<file path="src/rtl/mem_burst_initiator.sv">
// Burst initiator for a single-port memory bank.
// Turns one start command into a linear run of word writes or reads.
module mem_burst_initiator #(
    parameter int DATA_W = 16,
    parameter int ADDR_W = 10
) (
    input  logic              clk,
    input  logic              rst_n,
    input  logic              start,
    output logic              start_ready,
    input  logic              start_write,
    input  logic [ADDR_W-1:0] start_addr,
    input  logic [ADDR_W:0]   start_len,
    output logic              busy,
    output logic              done,
    input  logic              wr_in_valid,
    output logic              wr_in_ready,
    input  logic [DATA_W-1:0] wr_in_data,
    output logic              rd_out_valid,
    input  logic              rd_out_ready,
    output logic [DATA_W-1:0] rd_out_data,
    output logic              rd_out_last,
    output logic              mem_chip_en,
    output logic              mem_wr_en,
    output logic [ADDR_W-1:0] mem_wr_addr,
    output logic [DATA_W-1:0] mem_wr_data,
    output logic              mem_rd_en,
    output logic [ADDR_W-1:0] mem_rd_addr,
    input  logic [DATA_W-1:0] mem_rd_data
);

    localparam int CW = ADDR_W + 1;
    localparam logic [CW-1:0] DEPTH = {1'b1, {ADDR_W{1'b0}}};

    typedef enum logic [1:0] {
        IDLE,
        WR,
        RD,
        FINISH
    } state_t;

    state_t state, state_nx;

    logic [ADDR_W-1:0] base;
    logic [CW-1:0]     len;
    logic [CW-1:0]     count;
    logic [CW-1:0]     issued;
    logic [CW-1:0]     popped;
    logic              inflight;

    logic [DATA_W-1:0] fifo [4];
    logic [1:0]        wptr;
    logic [1:0]        rptr;
    logic [2:0]        fcnt;

    logic accept;
    logic wr_beat;
    logic issue;
    logic push;
    logic pop;
    logic at_last;

    assign start_ready  = (state == IDLE);
    assign busy         = (state != IDLE);
    assign accept       = start & start_ready;
    assign wr_beat      = (state == WR) & wr_in_valid;
    assign issue        = (state == RD) & (issued < len)
                          & ((fcnt + {2'b00, inflight}) < 3'd4);
    assign push         = inflight;
    assign rd_out_valid = (fcnt != 3'd0);
    assign pop          = rd_out_valid & rd_out_ready;
    assign at_last      = (popped == len - 1'b1);
    assign rd_out_last  = rd_out_valid & at_last;
    assign rd_out_data  = rd_out_valid ? fifo[rptr] : '0;

    // State register; reset abandons any burst in progress.
    always_ff @(posedge clk) begin
        if (!rst_n) begin
            state <= IDLE;
        end else begin
            state <= state_nx;
        end
    end

    // Next state and bank controls, all derived from state and handshakes.
    always_comb begin
        state_nx    = state;
        wr_in_ready = 1'b0;
        done        = 1'b0;
        mem_chip_en = 1'b0;
        mem_wr_en   = 1'b0;
        mem_wr_addr = '0;
        mem_wr_data = '0;
        mem_rd_en   = 1'b0;
        mem_rd_addr = '0;
        unique case (state)
            IDLE: begin
                if (start) begin
                    if (start_len == '0) begin
                        state_nx = FINISH;
                    end else if (start_write) begin
                        state_nx = WR;
                    end else begin
                        state_nx = RD;
                    end
                end
            end
            WR: begin
                wr_in_ready = 1'b1;
                if (wr_in_valid) begin
                    mem_chip_en = 1'b1;
                    mem_wr_en   = 1'b1;
                    mem_wr_addr = base + count[ADDR_W-1:0];
                    mem_wr_data = wr_in_data;
                    if (count == len - 1'b1) begin
                        state_nx = FINISH;
                    end
                end
            end
            RD: begin
                if (issue) begin
                    mem_chip_en = 1'b1;
                    mem_rd_en   = 1'b1;
                    mem_rd_addr = base + issued[ADDR_W-1:0];
                end
                if (pop && at_last) begin
                    state_nx = FINISH;
                end
            end
            FINISH: begin
                done     = 1'b1;
                state_nx = IDLE;
            end
        endcase
    end

    // Command capture and beat counters; in-flight marks a read awaiting data.
    always_ff @(posedge clk) begin
        if (!rst_n) begin
            base     <= '0;
            len      <= '0;
            count    <= '0;
            issued   <= '0;
            popped   <= '0;
            inflight <= 1'b0;
        end else begin
            if (accept) begin
                base   <= start_addr;
                len    <= start_len;
                count  <= '0;
                issued <= '0;
                popped <= '0;
            end
            if (wr_beat) begin
                count <= count + 1'b1;
            end
            if (issue) begin
                issued <= issued + 1'b1;
            end
            if (pop) begin
                popped <= popped + 1'b1;
            end
            inflight <= issue;
        end
    end

    // Four-entry read FIFO absorbing returned words under backpressure.
    always_ff @(posedge clk) begin
        if (!rst_n) begin
            wptr <= '0;
            rptr <= '0;
            fcnt <= '0;
            for (int i = 0; i < 4; i++) begin
                fifo[i] <= '0;
            end
        end else begin
            if (push) begin
                fifo[wptr] <= mem_rd_data;
                wptr       <= wptr + 1'b1;
            end
            if (pop) begin
                rptr <= rptr + 1'b1;
            end
            if (push && !pop) begin
                fcnt <= fcnt + 1'b1;
            end else if (pop && !push) begin
                fcnt <= fcnt - 1'b1;
            end
        end
    end

    a_no_rw_overlap: assert property (@(posedge clk) disable iff (!rst_n)
        !(mem_wr_en && mem_rd_en));

    a_strobe_needs_ce: assert property (@(posedge clk) disable iff (!rst_n)
        !((mem_wr_en || mem_rd_en) && !mem_chip_en));

    a_ce_quiet: assert property (@(posedge clk) disable iff (!rst_n)
        (state == IDLE || state == FINISH) |-> !mem_chip_en);

    a_fifo_no_overflow: assert property (@(posedge clk) disable iff (!rst_n)
        !(push && !pop && fcnt == 3'd4));

    a_fifo_no_underflow: assert property (@(posedge clk) disable iff (!rst_n)
        !(pop && fcnt == 3'd0));

    a_len_legal: assert property (@(posedge clk) disable iff (!rst_n)
        accept |-> (start_len <= DEPTH));

endmodule

</file>
<file path="config.mk">
export PLATFORM = asap7
export DESIGN_NAME = mem_burst_initiator
export DESIGN_NICKNAME = d
export VERILOG_FILES = /design/src/rtl/mem_burst_initiator.sv
export SDC_FILE = /design/constraint.sdc
export NUM_CORES = 1
export LEC_CHECK = 0
export ABC_AREA = 1
export BUFFER_PORTS_ARGS = -buffer_cell BUFx2_ASAP7_75t_R
export CAP_MARGIN = 0
export CORE_UTILIZATION = 42
export CORNER = WC
export DETAILED_ROUTE_END_ITERATION = 8
export SETUP_SLACK_MARGIN = 2.0
export SLEW_MARGIN = 20
export SYNTH_ARGS = -nofsm -noshare
export SYNTH_HDL_FRONTEND = slang
export SYNTH_SLANG_ARGS = --single-unit
</file>
<file path="constraint.sdc">
# times in ps, capacitances in fF
create_clock -name clk -period 1000 [get_ports clk]
set_input_delay 150 -clock clk [delete_from_list [all_inputs] [get_ports clk]]
set_output_delay 150 -clock clk [all_outputs]
set_load 10 [all_outputs]
</file>
* Yosys cells after proc, flatten, opt, wreduce, memory -nomap -nowiden
Memory sizes are Yosys's and may differ from the RTL's. A register that Yosys moved wholly into a read port is not among the register bits. Index checks and enable logic that the tools add are counted. Widths: inputs -> output; s select.
Word-level totals: register bits after elaboration 64, memories 1, RAM bits 64, output and inout bits 61
Operators by class: bitwise operators 6, $add $sub $neg 11, multiplexer cells 36, reductions and logical operators 15, magnitude comparators 2, equal/unequal tests 9
Memories:
- fifo | words 4, width 16, rd ports 1, clocked after memory_dff 1, wr ports 4, line 51 | logic [DATA_W-1:0] fifo [4];
Operators with widths (number):
- $mux 16 | 4
- $mux 11 | 4
- $mux 10 | 4
- $add 11x1->11 const B | 3
- $eq 11x11->1 | 2
- $add 10x10->10 | 2
- $mux 2 | 9
- $reduce_or 16->1 | 1
- $logic_not 11->1 | 1
- $lt 11x11->1 | 1
- $mux 1 | 11
- $sub 11x1->11 const B | 1
- $reduce_bool 2->1 | 5
- $pmux 2 s4 | 1
- $and 1x1->1 | 6
- $mux 3 | 2
- $add 2x1->2 const B | 2
- $eq 2x2->1 const B | 2
- $ne 2x1->1 const B | 2
- $ne 2x2->1 const B | 2
- $reduce_and 4->1 | 1
- $add 3x1->3 | 1
- $add 3x1->3 const B | 1
- $logic_and 1x1->1 | 3
- 7 further kinds | 8

* Depth between registers and ports, before layout
Gate-level depths: netlist of run 1.
depth in word-level cells 5, depth in mapped cells 14

* Least setup slack after synthesis of run 1
No wires, ideal clock.
path type register to output, start point register issued[5], end point output mem_rd_addr[0], buffers on the path 1, cell stages (with the launch flop) 12, slack 299.3 ps, arrival 550.7 ps, cell sequence DFFHQNx1 > INVx1 > NAND2x1 > OA21x2 > OA211x2 > OAI21x1 > AOI21x1 > OAI21x1 > NAND2x2 > INVx3 > BUFx6f > AND3x1
Between the ends: longest elaborated chain between the ends 5
Ends and longest elaborated chain:
- from (decl) | line 47 | logic [CW-1:0] issued;
- from (signal assigned) | line 158 | issued <= issued + 1'b1;
- $lt 11x11->1 | line 67 | assign issue = (state == RD) & (issued < len)
- $and 1x1->1 | line 67
- $and 1x1->1 | line 68 | & ((fcnt + {2'b00, inflight}) < 3'd4);
- $mux 10 | line 121 | if (issue) begin
- $mux 10 | line 96 | unique case (state)
- to (decl) | line 28 | output logic [ADDR_W-1:0] mem_rd_addr,
No other way between the ends.

* Worst setup path in the final report of run 1
start point register len[0], end point output mem_rd_addr[0]
Between the ends: longest elaborated chain between the ends 5
Ends and longest elaborated chain:
- from (decl) | line 45 | logic [CW-1:0] len;
- from (signal assigned) | line 149 | len <= start_len;
- $lt 11x11->1 | line 67
- $and 1x1->1 | line 67
- $and 1x1->1 | line 68
- $mux 10 | line 121
- $mux 10 | line 96
No other way between the ends.

==> results_dict.tcl, run 1 <==
set metrics [dict create \
    cp_cell_sequence "INVx1, NAND2x1, MAJx2, AOI21x1, NOR2x1, OAI21x1, AOI21x1, OAI21x1, NAND2x2, INVx3, AND3x1, BUFx2" \
    finalWirelength_um 2554 \
    nets 1155 \
    min_period_ps 882.1 \
    die_h_um 19.03 \
    syn_nets 1084 \
    ys_seq_area_frac 0.3111 \
    drt_iter0_drc 148 \
    drc 0 \
    antenna_cells 0 \
    wl_per_cell_um 2.073 \
    grt_pass1_vias 8267 \
    final_cell_mix "INVx1 (155), DFFHQNx1 (130), BUFx2 (125)" \
    maxCapViolations 0 \
    slowest_stage "DFFHQNx1" \
    vias_per_cell 6.958 \
    cts_max_path_buffers 2 \
    worst_pin_slew_ps 220.3 \
    cts_num_sinks 130 \
    cp_slowest_stage_delay_ps 135 \
    numPlacedInstances 1200 \
    initial_core_util 0.4293 \
    place_hpwl_um 1839 \
    overflow 0 \
    finalSetupViolCount 0 \
    placed_area_um2 128.8 \
    cts_tree "done" \
    io_pins 120 \
    area_growth_pct 11.41 \
    synth_comb_area_leader "compound AO/OA/AOI/OAI gates" \
    grt_pass1_wl_um 4044 \
    p_leak_nw 1656 \
    status "finished clean" \
    fin_tns_setup_ps 0 \
    ir_worst_vdd_mv 1.546 \
    clockPowerShare 0.218 \
    powerDensity_nw_per_um2 4509 \
    die_area_um2 362.3 \
    internal_power_mw 0.3288 \
    insertion_delay_ps 128 \
    clockRootBuffer "BUFx4" \
    final_common_cell "INVx1" \
    port-buffer-count 119 \
    synth_compound_area_frac 0.3265 \
    synth_area_um2 121.9 \
    fmax_mhz 1134 \
    cts_resized 0 \
    path_clk_slew_ps 27 \
    rsz0062_at_grt "false" \
    grt_max_degree 37 \
    final_max_slew_viol_count 0 \
    hold_viol 0 \
    cp_top_family "buffers and inverters" \
    p_sw_mw 0.2817 \
    critPathRequiredTime_ps 850 \
    skew_ps 10.67 \
    ys_ff_latch 130 \
    synth_xor_area_frac 0.04355 \
    ant_nets 0 \
    synth_cell_types 44 \
    relSlewSlack 0.3116 \
    first_pass_iters 3 \
    synthCells 1024 \
    synth_area_per_cell_um2 0.1190 \
    synth_adder_area_share 0.009213 \
    start_kind "flip-flop" \
    cp_data_arrival_time_ps 732 \
    core-area_um2 283.8 \
    final_cells 1232 \
    seqPwrFrac 0.278 \
    crit_fanout 16 \
    vias 8572 \
    worstPathBufferInverterCount 3 \
    fin_area_um2 135.8 \
    postCtsSetupRepairBufs 0 \
    hold_path.class "in -> reg" \
    numCtsBuffers 17 \
    routabilityCongestion 0.5518 \
    fp-row-count 62 \
    grt_usage 0.08722 \
    htreeDepth 4 \
    drive_above_1_share 0.2870 \
    hold_buffers 0 \
    switching_share 0.4602 \
    crit_type "reg -> out" \
    end_kind "output pin" \
    die_w_um 19.03 \
    period_share 0.8821 \
    yosys.area_share.simple 0.2022 \
    yosysWarnings 1 \
    combPwrFrac 0.505 \
]
==> Yosys cell counts (all sizes together) <==
cell,n,share of area
INV,158,0.057
XOR2,29,0.038
OR4,2,0.0017
OA22,2,0.0024
AOI221,4,0.0067
AOI22,3,0.0036
AO22,36,0.039
AO21,95,0.068
AO31,1,0.0019
OA211,12,0.011
NOR2,81,0.059
BUF,76,0.050
OAI22,1,0.0012
AO32,16,0.015
OR3,7,0.0050
DFFHQN,130,0.31
AOI211,6,0.0086
AND4,1,0.00084
NAND2,78,0.058
AOI21,94,0.090
OR2,2,0.0014
OA21,65,0.054
MAJ,7,0.0075
AND3,44,0.032
NOR3,3,0.0050
OAI21,25,0.024
OR5,1,0.00096
NAND3,14,0.020
AND2,26,0.019
XNOR2,4,0.0053
FA,1,0.0017
==> per-layer routing <==
metal | up-vias | global-route usage | wire, um
M7 | - | 0 | 0
M6 | 0 | 0 | 0
M5 | 0 | 0.01747 | 47
M4 | 57 | 0.02944 | 199
M3 | 337 | 0.1730 | 1210
M2 | 4647 | 0.2047 | 1096
M1 | 3531 | - | -
==> power by group through the flow <==
stage          Sequential, mW  Clock (mW)  Combinational [mW]
4_1_cts                 0.170       0.135               0.312
3_3_place_gp            0.174           0               0.310
2_1_floorplan           0.166           0               0.282
6_report                0.170       0.133               0.309
3_5_place_dp            0.174           0               0.311
5_1_grt                 0.172       0.139               0.325
==> flip-flops by register name (all words and copies together), names as in the netlist, named ones only <==
register / cells
fifo: 64
count: 11
issued: 11
len: 11
popped: 11
base: 10
fcnt: 3
rptr: 2
state: 2
wptr: 2
inflight: 1
==> path summary, 6_finish.rpt <==
kind            startpoint        endpoint  slack, ps  depth (start not counted)
max                 len[0]  mem_rd_addr[0]        118                         12
max reg2reg         len[0]        state[0]        394                         13
min          start_addr[2]         base[2]         57                          2
min reg2reg     fifo[3][0]      fifo[3][0]         76                          1
==> final cells by class <==
cell class	count	area (um2)
repair buffers	128	9.433
clock inverters	14	3.178
fillers	1490	148.1
multi-input cells	660	70.86
well taps	124	3.616
clock buffers	18	3.805
flip-flops and latches	130	37.91
inverters	158	6.969
==> stage by stage <==
step | util | power [mW] | hold WS (ps) | worst slack, ps
after global routing | 0.4783 | 0.6353 | 50.05 | 80.23
after global placement | 0.4537 | 0.4848 | 75.96 | 265.1
final | 0.4783 | 0.6122 | 56.57 | 117.9
after detailed placement | 0.4537 | 0.4851 | 76.95 | 258.6
after floorplan | - | 0.4478 | 74.27 | 299.3
after CTS | 0.4783 | 0.6164 | 54.21 | 117.7
==> cell families (layout without fill, tap and decap cells) <==
logic type               after synthesis  count (layout)
AO/OA/AOI/OAI                        360             360
AND/OR/NAND/NOR                      259             259
buffers and inverters                234             318
flip-flops                           130             130
XOR/XNOR                              33              33
adder cells (fa/ha/maj)                8               8
Power figures use the tool's default switching activity.
==> run 2: changes to the inputs <==
CORE_UTILIZATION = 64   (was 42)
PLACE_DENSITY = 0.88   (was not set)
==> results_dict.tcl, run 2 (synthesis gave the netlist of run 1 again) <==
set metrics [dict create \
    die_area_um2 249.6 \
    ant_nets 0 \
    skew_ps 11.34 \
    area_growth_pct 9.572 \
    finalWirelength_um 2351 \
    final_max_slew_viol_count 0 \
    core-area_um2 185.9 \
    cts_resized 0 \
    overflow 0 \
    cts_tree "done" \
    cp_data_arrival_time_ps 724 \
    rsz0062_at_grt "false" \
    numCtsBuffers 17 \
    drc 0 \
    ir_worst_vdd_mv 1.761 \
    grt_max_degree 39 \
    largest_reg_flops 64 \
    totalPowerFinal_mw 0.6099 \
    numPlacedInstances 1174 \
    p_leak_nw 1651 \
    initial_core_util 0.6555 \
    min_to "base[0]" \
    port-buffer-count 119 \
    powerDensity_nw_per_um2 4568 \
    start_kind "flip-flop" \
    relSlewSlack 0.2586 \
    vias_per_cell 7.363 \
    status "finished clean" \
    maxCapViolations 0 \
    nets 1153 \
    first_pass_iters 4 \
    worstHoldStart "start_addr[0]" \
    wl_per_cell_um 1.951 \
    final_util 0.7183 \
    period_share 0.8744 \
    regMostFlops "fifo" \
    cts_max_path_buffers 2 \
    insertion_delay_ps 127 \
    grt_pass1_wl_um 3833 \
    die_w_um 15.80 \
    wl_m3_um 1165 \
    io_pins 120 \
    antenna_cells 0 \
    regArea_um2 37.91 \
    die_h_um 15.80 \
    multi_input_area_um2 70.86 \
    routabilityCongestion 0.5708 \
    reg2reg_setup_slack_ps 402 \
    n_fill_cell 899 \
    drt_iter0_drc 184 \
    r2r-end "state[0]" \
    htreeDepth 4 \
    final_common_cell "INVx1" \
    cts_num_sinks 130 \
    drive_above_1_share 0.2851 \
    postCtsSetupRepairBufs 0 \
    r2r-start "len[0]" \
    hold_buffers 0 \
    path_clk_slew_ps 24 \
    grt_usage 0.1180 \
    vias 8873 \
    fin_tns_setup_ps 0 \
    critPathRequiredTime_ps 850 \
    crit_fanout 16 \
    clockRootBuffer "BUFx4" \
    fmax_mhz 1144 \
    min_period_ps 874.4 \
    worst_pin_slew_ps 237.3 \
    end_kind "output pin" \
    hold_path.class "in -> reg" \
    fp-row-count 50 \
    final_cells 1205 \
    reg2regPathDepth 13 \
    grt_pass1_vias 8282 \
    hold_depth 2 \
    wl_m4_um 296 \
    finalSetupViolCount 0 \
    wl_m2_um 832 \
    final_cell_mix "INVx1 (155), DFFHQNx1 (130), BUFx2 (127)" \
    place_hpwl_um 1715 \
    crit_type "reg -> out" \
    hold_viol 0 \
]
## run 2: cell count changes in the layout (fill, tap and decap cells not counted), sizes merged
cell / previous run / this run
CKINVDC: 8 / 1
BUF: 146 / 149
INV: 164 / 165
## run 2: routing by layer
layer	global-route usage	share of wire
M2	0.2605	0.35
M3	0.2448	0.50
M4	0.04118	0.13
M5	0.02677	0.024
M6	0	0
M7	0	0
## run 2: worst max-delay path by stage
stage,start,end,slack [ps],cells past startpoint
2_1_floorplan,issued[5],mem_rd_addr[0],299,11
3_3_place_gp,len[0],mem_rd_addr[0],271,12
3_5_place_dp,len[0],mem_rd_addr[0],266,12
4_1_cts,len[0],mem_rd_addr[0],128,12
5_1_grt,len[0],mem_rd_addr[0],95,12
6_report,len[0],mem_rd_addr[0],126,12
## run 2: report_power, final
group / internal, mW / switching (mW)
Combinational: 0.110 / 0.196
Sequential: 0.147 / 0.0232
Clock: 0.0807 / 0.0511
Total: 0.338 / 0.271
## run 2: through the flow
step           setup slack [ps]  hold slack, ps  cell area [um2]
4_1_cts                   127.6           58.13            133.5
3_3_place_gp              271.2           76.37            127.9
6_report                  125.6           59.73            133.5
5_1_grt                   94.61           51.61            133.5
3_5_place_dp              265.5           77.24            127.9
2_1_floorplan             299.3           74.27            121.9
## run 2: cell type report
| cell class | count | share of cell area |
|---|---|---|
| clock inverter | 8 | 0.007207 |
| tap | 100 | 0.02184 |
| timing repair buffer | 126 | 0.06890 |
| sequential | 130 | 0.2839 |
| inverter | 158 | 0.05219 |
| clock buffer | 23 | 0.03527 |
| multi-input combinational | 660 | 0.5307 |
## run 2: worst max-delay path, stage by stage (launching register included)
cell	delay, ps
DFFHQNx1	135
INVx1	58
NAND2x1	21
MAJx2	43
AOI21x1	21
NOR2x1	24
OAI21x1	21
AOI21x1	17
OAI21x1	37
NAND2x2	46
INVx3	59
AND3x1	54
BUFx2	60
==> run 3: changes to the inputs <==
CORE_UTILIZATION = 50   (was 64)
GPL_TIMING_DRIVEN = 0   (was not set)
PLACE_DENSITY = 0.72   (was 0.88)
==> results_dict.tcl, run 3 (synthesis gave the netlist of run 1 again) <==
set metrics [dict create \
    clockRootBuffer "BUFx4" \
    skew_ps 8.930 \
    cts_max_path_buffers 2 \
    totalPowerFinal_mw 0.6208 \
    routabilityCongestion 0.5726 \
    crit_fanout 10 \
    drt_iter0_drc 174 \
    ant_nets 0 \
    start_kind "flip-flop" \
    vias 8953 \
    hold_viol 0 \
    period_share 0.8738 \
    final_cell_mix "BUFx2 (185), INVx1 (157), DFFHQNx1 (130)" \
    drive_above_1_share 0.3254 \
    grt_pass1_wl_um 4102 \
    die_h_um 17.61 \
    finalWirelength_um 2570 \
    final_common_cell "BUFx2" \
    htreeDepth 4 \
    cts_tree "done" \
    status "finished clean" \
    cp_data_arrival_time_ps 724 \
    first_pass_iters 4 \
    cp_slowest_stage_delay_ps 106 \
    hold_path.class "in -> reg" \
    fp-row-count 57 \
    cp_top_family "buffers and inverters" \
    drc 0 \
    finalSetupViolCount 0 \
    initial_core_util 0.5091 \
    powerDensity_nw_per_um2 4458 \
    die_w_um 17.61 \
    core-area_um2 239.3 \
    final_cells 1288 \
    grt_pass1_vias 8505 \
    vias_per_cell 6.951 \
    worst_pin_slew_ps 148.7 \
    numCtsBuffers 17 \
    slowest_stage "DFFHQNx1" \
    insertion_delay_ps 125 \
    min_period_ps 873.8 \
    fin_tns_setup_ps 0 \
    nets 1221 \
    worstPathBufferInverterCount 4 \
    cp_cell_sequence "INVx1, NAND2x1, OA21x2, OA211x2, OAI21x1, AOI21x1, OAI21x1, NAND2x2, INVx3, BUFx6f, AND3x1, BUFx2" \
    n_fill_cell 1349 \
    end_kind "output pin" \
    maxCapViolations 0 \
    worst_path_most_repeated_cell "OAI21x1" \
    path_clk_slew_ps 26 \
    final_max_slew_viol_count 0 \
    p_leak_nw 1774 \
    ir_worst_vdd_mv 2.168 \
    grt_usage 0.1033 \
    cts_resized 0 \
    largest_reg_flops 64 \
    wl_per_cell_um 1.995 \
    overflow 0 \
    cts_num_sinks 130 \
    antenna_cells 0 \
    relSlewSlack 0.5353 \
    io_pins 120 \
    port-buffer-count 118 \
    critPathRequiredTime_ps 850 \
    postCtsSetupRepairBufs 0 \
    die_area_um2 310.1 \
    area_growth_pct 14.29 \
    grt_max_degree 17 \
    rsz0062_at_grt "false" \
    fmax_mhz 1144 \
    regMostFlops "fifo" \
    numPlacedInstances 1256 \
    hold_buffers 0 \
    crit_type "reg -> out" \
    place_hpwl_um 2027 \
]
## run 3: cell count changes in the layout (fill, tap and decap cells not counted), sizes merged
cell | before | now
BUF | 149 | 214
INV | 165 | 169
## run 3: stage by stage
step / setup slack [ps] / instance area [um2] / util / hold WS [ps]
floorplan: 299.3 / 121.9 / - / 74.27
global placement: 262.2 / 133.8 / 0.5590 / 76.21
detailed placement: 262.3 / 133.8 / 0.5590 / 76.99
CTS: 124.2 / 139.3 / 0.5819 / 57.44
global route: 96.36 / 139.3 / 0.5819 / 53.11
finish: 126.2 / 139.3 / 0.5819 / 59.39
## run 3: worst register-to-register path, stage delays in order (launching register included)
cell and delay, ps:
DFFHQNx1 102, AND3x1 38, BUFx3 44, NOR2x1 59, INVx1 68, NAND2x1 94, NOR2x1 37, AO21x1 37
OA211x2 53, BUFx2 31
## run 3: power by group
group | leakage, nW | switching [mW] | internal [mW]
clock network | 105 | 0.0549 | 0.0731
registers | 342 | 0.0165 | 0.147
logic | 1330 | 0.208 | 0.120
## run 3: path summary, 6_finish.rpt
path                 start  cells after the start  slack (ps)        endpoint
max              issued[5]                     12         126  mem_rd_addr[7]
min          start_addr[0]                      2          59         base[0]
max reg2reg        fcnt[0]                      9         430       popped[7]
min reg2reg     fifo[3][5]                      1          76      fifo[3][5]
## run 3: final cells by class
cell class,count,area (um2),share of cell area
inverter,158,6.940,0.04983
clock inverter,12,1.356,0.009736
multi-input combinational,660,70.86,0.5088
buffer,76,6.153,0.04418
timing repair buffer,118,8.602,0.06177
sequential,130,37.91,0.2722
clock buffer,20,4.126,0.02963
tap,114,3.324,0.02387
## run 3: layer usage
layer / wire [um] / vias up / global-route usage
M7: 0 / - / 0
M6: 0 / 0 / 0
M5: 59 / 0 / 0.02262
M4: 224 / 66 / 0.02978
M3: 1257 / 388 / 0.2110
M2: 1030 / 4837 / 0.2391
M1: - / 3662 / -
